==> config.mk <==
export PLATFORM = ihp-sg13g2
export DESIGN_NAME = wallace_mul_pipe
export DESIGN_NICKNAME = d
export VERILOG_FILES = /design/src/rtl/wallace_mul_pipe.sv
export SDC_FILE = /design/constraint.sdc
export NUM_CORES = 2
export LEC_CHECK = 0
export ABC_CLOCK_PERIOD_IN_PS = 6800
export BUFFER_PORTS_ARGS = -buffer_cell sg13g2_buf_2
export CAP_MARGIN = 20
export CORE_ASPECT_RATIO = 0.8
export CORE_MARGIN = 30
export CORE_UTILIZATION = 30
export CTS_CLUSTER_SIZE = 7
export DETAILED_ROUTE_END_ITERATION = 8
export SYNTH_ARGS = -nofsm -noshare
export SYNTH_HDL_FRONTEND = slang
export SYNTH_SLANG_ARGS = --single-unit
==> constraint.sdc <==
create_clock -name clk -period 6.8 [get_ports clk]
set_input_delay 0.68 -clock clk [delete_from_list [all_inputs] [get_ports clk]]
set_output_delay 0.68 -clock clk [all_outputs]
set_load 0.02 [all_outputs]
==> src/rtl/wallace_mul_pipe.sv <==
// Pipelined Wallace-tree multiplier, signed/unsigned per beat, tag sideband.
// Global-stall flow control; carry-save pair resolved by a registered final adder.
module wallace_mul_pipe #(
    parameter int WIDTH       = 32,
    parameter int LVL_PER_STG = 2,
    parameter int TAG_W       = 4
) (
    input  logic               clk,
    input  logic               rst,
    input  logic               in_valid,
    output logic               in_ready,
    input  logic [WIDTH-1:0]   in_a,
    input  logic [WIDTH-1:0]   in_b,
    input  logic               in_signed,
    input  logic [TAG_W-1:0]   in_tag,
    output logic               out_valid,
    input  logic               out_ready,
    output logic [2*WIDTH-1:0] out_prod,
    output logic [TAG_W-1:0]   out_tag
);
    localparam int P = 2 * WIDTH;

    function automatic int calc_levels(int w);
        int n;
        n = 0;
        for (int d = 2; d < w; d = d + d / 2) n++;
        return n;
    endfunction

    function automatic int rows_at(int l);
        int n;
        n = WIDTH;
        for (int k = 0; k < l; k++) n = n - n / 3;
        return n;
    endfunction

    localparam int LEVELS = calc_levels(WIDTH);

    logic adv;
    assign adv      = !out_valid || out_ready;
    assign in_ready = adv;

    logic               s0_v;
    logic               s0_sg;
    logic [WIDTH-1:0]   s0_a;
    logic [WIDTH-1:0]   s0_b;
    logic [TAG_W-1:0]   s0_tag;

    always_ff @(posedge clk) begin
        if (rst) begin
            s0_v <= 1'b0;
        end else if (adv) begin
            s0_v   <= in_valid;
            s0_sg  <= in_signed;
            s0_a   <= in_a;
            s0_b   <= in_b;
            s0_tag <= in_tag;
        end
    end

    // Baugh-Wooley: the two correction constants fit in unused bits of rows 0 and WIDTH-1
    logic [WIDTH-1:0][P-1:0] pp;
    logic [WIDTH-1:0]        pp_t;

    always_comb begin
        pp   = '0;
        pp_t = '0;
        for (int i = 0; i < WIDTH; i++) begin
            pp_t = s0_a & {WIDTH{s0_b[i]}};
            if (s0_sg) begin
                if (i < WIDTH - 1) pp_t[WIDTH-1] = ~pp_t[WIDTH-1];
                else pp_t[WIDTH-2:0] = ~pp_t[WIDTH-2:0];
            end
            pp[i] = {{WIDTH{1'b0}}, pp_t} << i;
        end
        if (s0_sg) begin
            pp[0][WIDTH]       = 1'b1;
            pp[WIDTH-1][P-1]   = 1'b1;
        end
    end

    for (genvar l = 0; l < LEVELS; l++) begin : g_lvl
        localparam int  N   = rows_at(l);
        localparam int  NN  = rows_at(l + 1);
        localparam int  G   = N / 3;
        localparam bit  REG = ((l + 1) % LVL_PER_STG == 0) || (l + 1 == LEVELS);

        logic [N-1:0][P-1:0]  cur;
        logic                 cv;
        logic [TAG_W-1:0]     ct;
        logic [NN-1:0][P-1:0] red;
        logic [NN-1:0][P-1:0] nxt;
        logic                 nv;
        logic [TAG_W-1:0]     nt;

        if (l == 0) begin : g_src
            assign cur = pp;
            assign cv  = s0_v;
            assign ct  = s0_tag;
        end else begin : g_src
            assign cur = g_lvl[l-1].nxt;
            assign cv  = g_lvl[l-1].nv;
            assign ct  = g_lvl[l-1].nt;
        end

        always_comb begin
            red = '0;
            for (int g = 0; g < G; g++) begin
                red[2*g]   = cur[3*g] ^ cur[3*g+1] ^ cur[3*g+2];
                red[2*g+1] = ((cur[3*g] & cur[3*g+1]) |
                              (cur[3*g] & cur[3*g+2]) |
                              (cur[3*g+1] & cur[3*g+2])) << 1;
            end
            for (int k = 3 * G; k < N; k++) red[k-G] = cur[k];
        end

        if (REG) begin : g_reg
            always_ff @(posedge clk) begin
                if (rst) begin
                    nv <= 1'b0;
                end else if (adv) begin
                    nv  <= cv;
                    nxt <= red;
                    nt  <= ct;
                end
            end
        end else begin : g_pass
            assign nxt = red;
            assign nv  = cv;
            assign nt  = ct;
        end
    end

    logic [P-1:0]     fin_sum;
    logic             fin_v;
    logic [TAG_W-1:0] fin_t;

    assign fin_sum = g_lvl[LEVELS-1].nxt[0] + g_lvl[LEVELS-1].nxt[1];
    assign fin_v   = g_lvl[LEVELS-1].nv;
    assign fin_t   = g_lvl[LEVELS-1].nt;

    // Data only loads on valid beats so bubbles never disturb the visible product
    always_ff @(posedge clk) begin
        if (rst) begin
            out_valid <= 1'b0;
            out_prod  <= '0;
            out_tag   <= '0;
        end else if (adv) begin
            out_valid <= fin_v;
            if (fin_v) begin
                out_prod <= fin_sum;
                out_tag  <= fin_t;
            end
        end
    end
endmodule

==> results_dict.tcl <==
set metrics [dict create \
    hold_violations 0 \
    finClkSkew_ns 0.0337 \
    start_kind "register" \
    grt_util_all_layers_pct 6.43 \
    start_util_pct 30.1 \
    slew_viol_final 0 \
    drcViolationCount 0 \
    r2r_slack_ns 3.66 \
    tightest_slew_ns 0.610 \
    ys.warnings.count 1 \
    drt_iter0_drc 2483 \
    vias 67700 \
    power_mw 32.9 \
    violations "max-fanout violations" \
    port_buffers 142 \
    synth-seq-cells 1250 \
    syn_avg_cell_area_um2 14.3 \
    grt_pass1_vias 68900 \
    maxSlewHeadroom_pct 75.7 \
    place_area_um2 163000 \
    taps 0 \
    clk_pin_slew_worst_paths_ns 0.03 \
    syn_area_um2 158000 \
    endpoint_kind "register" \
    gp_congestion 0.483 \
    crit_chain "xnor2_1 -> nor3_2 -> a221oi_1 -> and2_2 -> or4_1 -> nand3_1 -> a221oi_1 -> a221oi_1 -> a221oi_1 -> o21ai_1 -> o21ai_1 -> and3_1 -> o21ai_1 -> a21oi_2" \
    crit_path_top_delay_cell "a221oi_1" \
    critical-path-top-delay-family "compound AO/OA/AOI/OAI gates" \
    drv_fanout 1 \
    finalSetupTns_ns 0 \
    grt_overflow 0 \
    slowest_delay_ns 0.54 \
    fmax_mhz 319 \
    wirelength_um 317000 \
    htreeDepth 5 \
    worst-setup-path-type "reg2reg" \
    period_minus_slack_ns 3.14 \
    cts_tree "built" \
    cp.buffers_inverters 0 \
    cp_data_required_time_ns 7.12 \
    clock_latency_ns 0.45 \
    core_um2 524000 \
    antenna_left 0 \
    drive_gt1_share_pct 3.26 \
    layout_common_cells "1849 x nand2_1, 1517 x xnor2_1, 1250 x dfrbpq_1, 1250 x tiehi, 1146 x o21ai_1" \
    io_pins 143 \
    setup_viol 0 \
    grt_pass1_wl_um 476000 \
    crit_fanout 6 \
    vdd_ir_drop_max_mv 8.18 \
    die_y_um 709 \
    grt_max_degree 17 \
    rsz0062_at_grt "false" \
    cts_setup_buffers 0 \
    dieArea_um2 617000 \
    drt_first_pass_iters 5 \
    fin_crit_sh_pct 46.2 \
    power_density_nw_per_um2 189 \
    synth.distinct_cells 33 \
    yosysSeqAreaShare_pct 38.8 \
    clockBufferDepth 4 \
    status "finished with violations" \
    grt_antenna_before_repair 0 \
    cp.arrival_ns 3.46 \
    vias_per_cell 5.61 \
    hold_path.class "reg2reg" \
    maxCapViolations 0 \
    die_w_um 871 \
    postSynthCellCount 11000 \
    clockRootBuffer "buf_16" \
    p_leak_nw 22700 \
    nNetsFinal 12100 \
    mostFrequentLayoutCell "nand2_1" \
    cp_common_cell "a221oi_1" \
    dpl.hpwl_um 258000 \
    cts_hold_buf 0 \
    fin_area_um2 174000 \
    cts.sinks 1250 \
    wl_per_cell_um 26.3 \
    area_delta_synth_final_pct 10.5 \
    diodes 0 \
    numCtsBuffers 228 \
    cts_resized 0 \
    rows 171 \
]
## tightest hold or removal path, cell delays in order (launching register included)
cell,delay [ns]
dfrbpq_1,0.18
nand2_1,0.04
o21ai_1,0.04
## layer usage
layer | track usage [%] | up-vias | wire length, µm
Metal1 | - | 37100 | -
Metal2 | 12.8 | 29900 | 143000
Metal3 | 12.8 | 718 | 170000
Metal4 | 0 | 11 | 4150
Metal5 | 0 | - | 114
## cell type report
cell class	count	area, µm²
fillers	34000	349000
clock buffers	242	11000
flip-flops and latches	1250	61200
tie cells	1250	9070
inverters	107	582
repair buffers	852	6440
multi-input cells	8360	86000
## flip-flops by register name, summed over array words and instances (netlist names), 4 cells and up
name	count
g_lvl.nxt	1091
out_prod	64
s0_a	32
s0_b	32
g_lvl.nt	12
fin_t	4
g_lvl.ct	4
out_tag	4
## through the flow
stage | setup slack (ns) | instances | util, % | hold slack [ns]
finish | 3.66 | 12100 | 33.3 | 0.289
global route | 3.17 | 12100 | 33.3 | 0.260
CTS | 3.48 | 12100 | 33.3 | 0.254
detailed placement | 3.45 | 11800 | 31.2 | 0.279
global placement | 3.49 | 11800 | 31.2 | 0.274
floorplan | 4.56 | 12300 | - | 0.262
## cell families after synthesis
kind of cell	Yosys count	synth area share, %
other	1	0.00460
muxes	209	2.40
AOI/OAI and AO/OA	2200	13.7
buffers and inverters	1435	6.67
DFF	1250	38.8
xor gates and xnor gates	2037	18.7
and+or+nand+nor	3914	19.6
## path summary, 6_finish.rpt
path,from,end,depth (start not counted)
worst max-delay path,g_lvl[7].nxt[76],out_prod[63],14
worst min-delay path,g_lvl[7].nxt[38],g_lvl[7].nxt[38],2
worst max register to register,g_lvl[7].nxt[76],out_prod[63],14
worst min register to register,g_lvl[7].nxt[38],g_lvl[7].nxt[38],2
## cell usage after synthesis
| cell | n | area (µm²) |
|---|---|---|
| xor2_1 | 520 | 7550 |
| buf_2 | 23 | 209 |
| buf_1 | 1279 | 9280 |
| tiehi | 1 | 7.26 |
| nand3b_1 | 3 | 38.1 |
| and3_1 | 10 | 127 |
| buf_8 | 8 | 189 |
| dfrbpq_1 | 1250 | 61200 |
| a221oi_1 | 15 | 218 |
| nand2_1 | 1849 | 13400 |
| and2_2 | 1 | 10.9 |
| mux2_1 | 209 | 3790 |
| nand2b_1 | 153 | 1390 |
| a22oi_1 | 64 | 694 |
| or2_1 | 264 | 2400 |
| nor4_2 | 2 | 43.5 |
| buf_4 | 18 | 261 |
| nor3_1 | 361 | 3270 |
| nor2_1 | 747 | 5420 |
| nor4_1 | 6 | 65.3 |
| o21ai_1 | 1146 | 10400 |
| nor2b_1 | 125 | 1130 |
| a21oi_1 | 558 | 5060 |
| nand4_1 | 18 | 196 |
| nand3_1 | 88 | 798 |
| xnor2_1 | 1517 | 22000 |
| a21oi_2 | 2 | 29.0 |
| inv_1 | 107 | 582 |
| or4_1 | 2 | 29.0 |
| and2_1 | 274 | 2490 |
| a21o_1 | 415 | 5270 |
| or3_1 | 9 | 114 |
| nor3_2 | 2 | 32.7 |
## where the power goes
part           internal [mW]  switching [mW]
registers               13.2            1.62
clock network           5.16            2.52
logic                   4.56            5.77
Note: power is estimated with default switching activity, not from simulation.
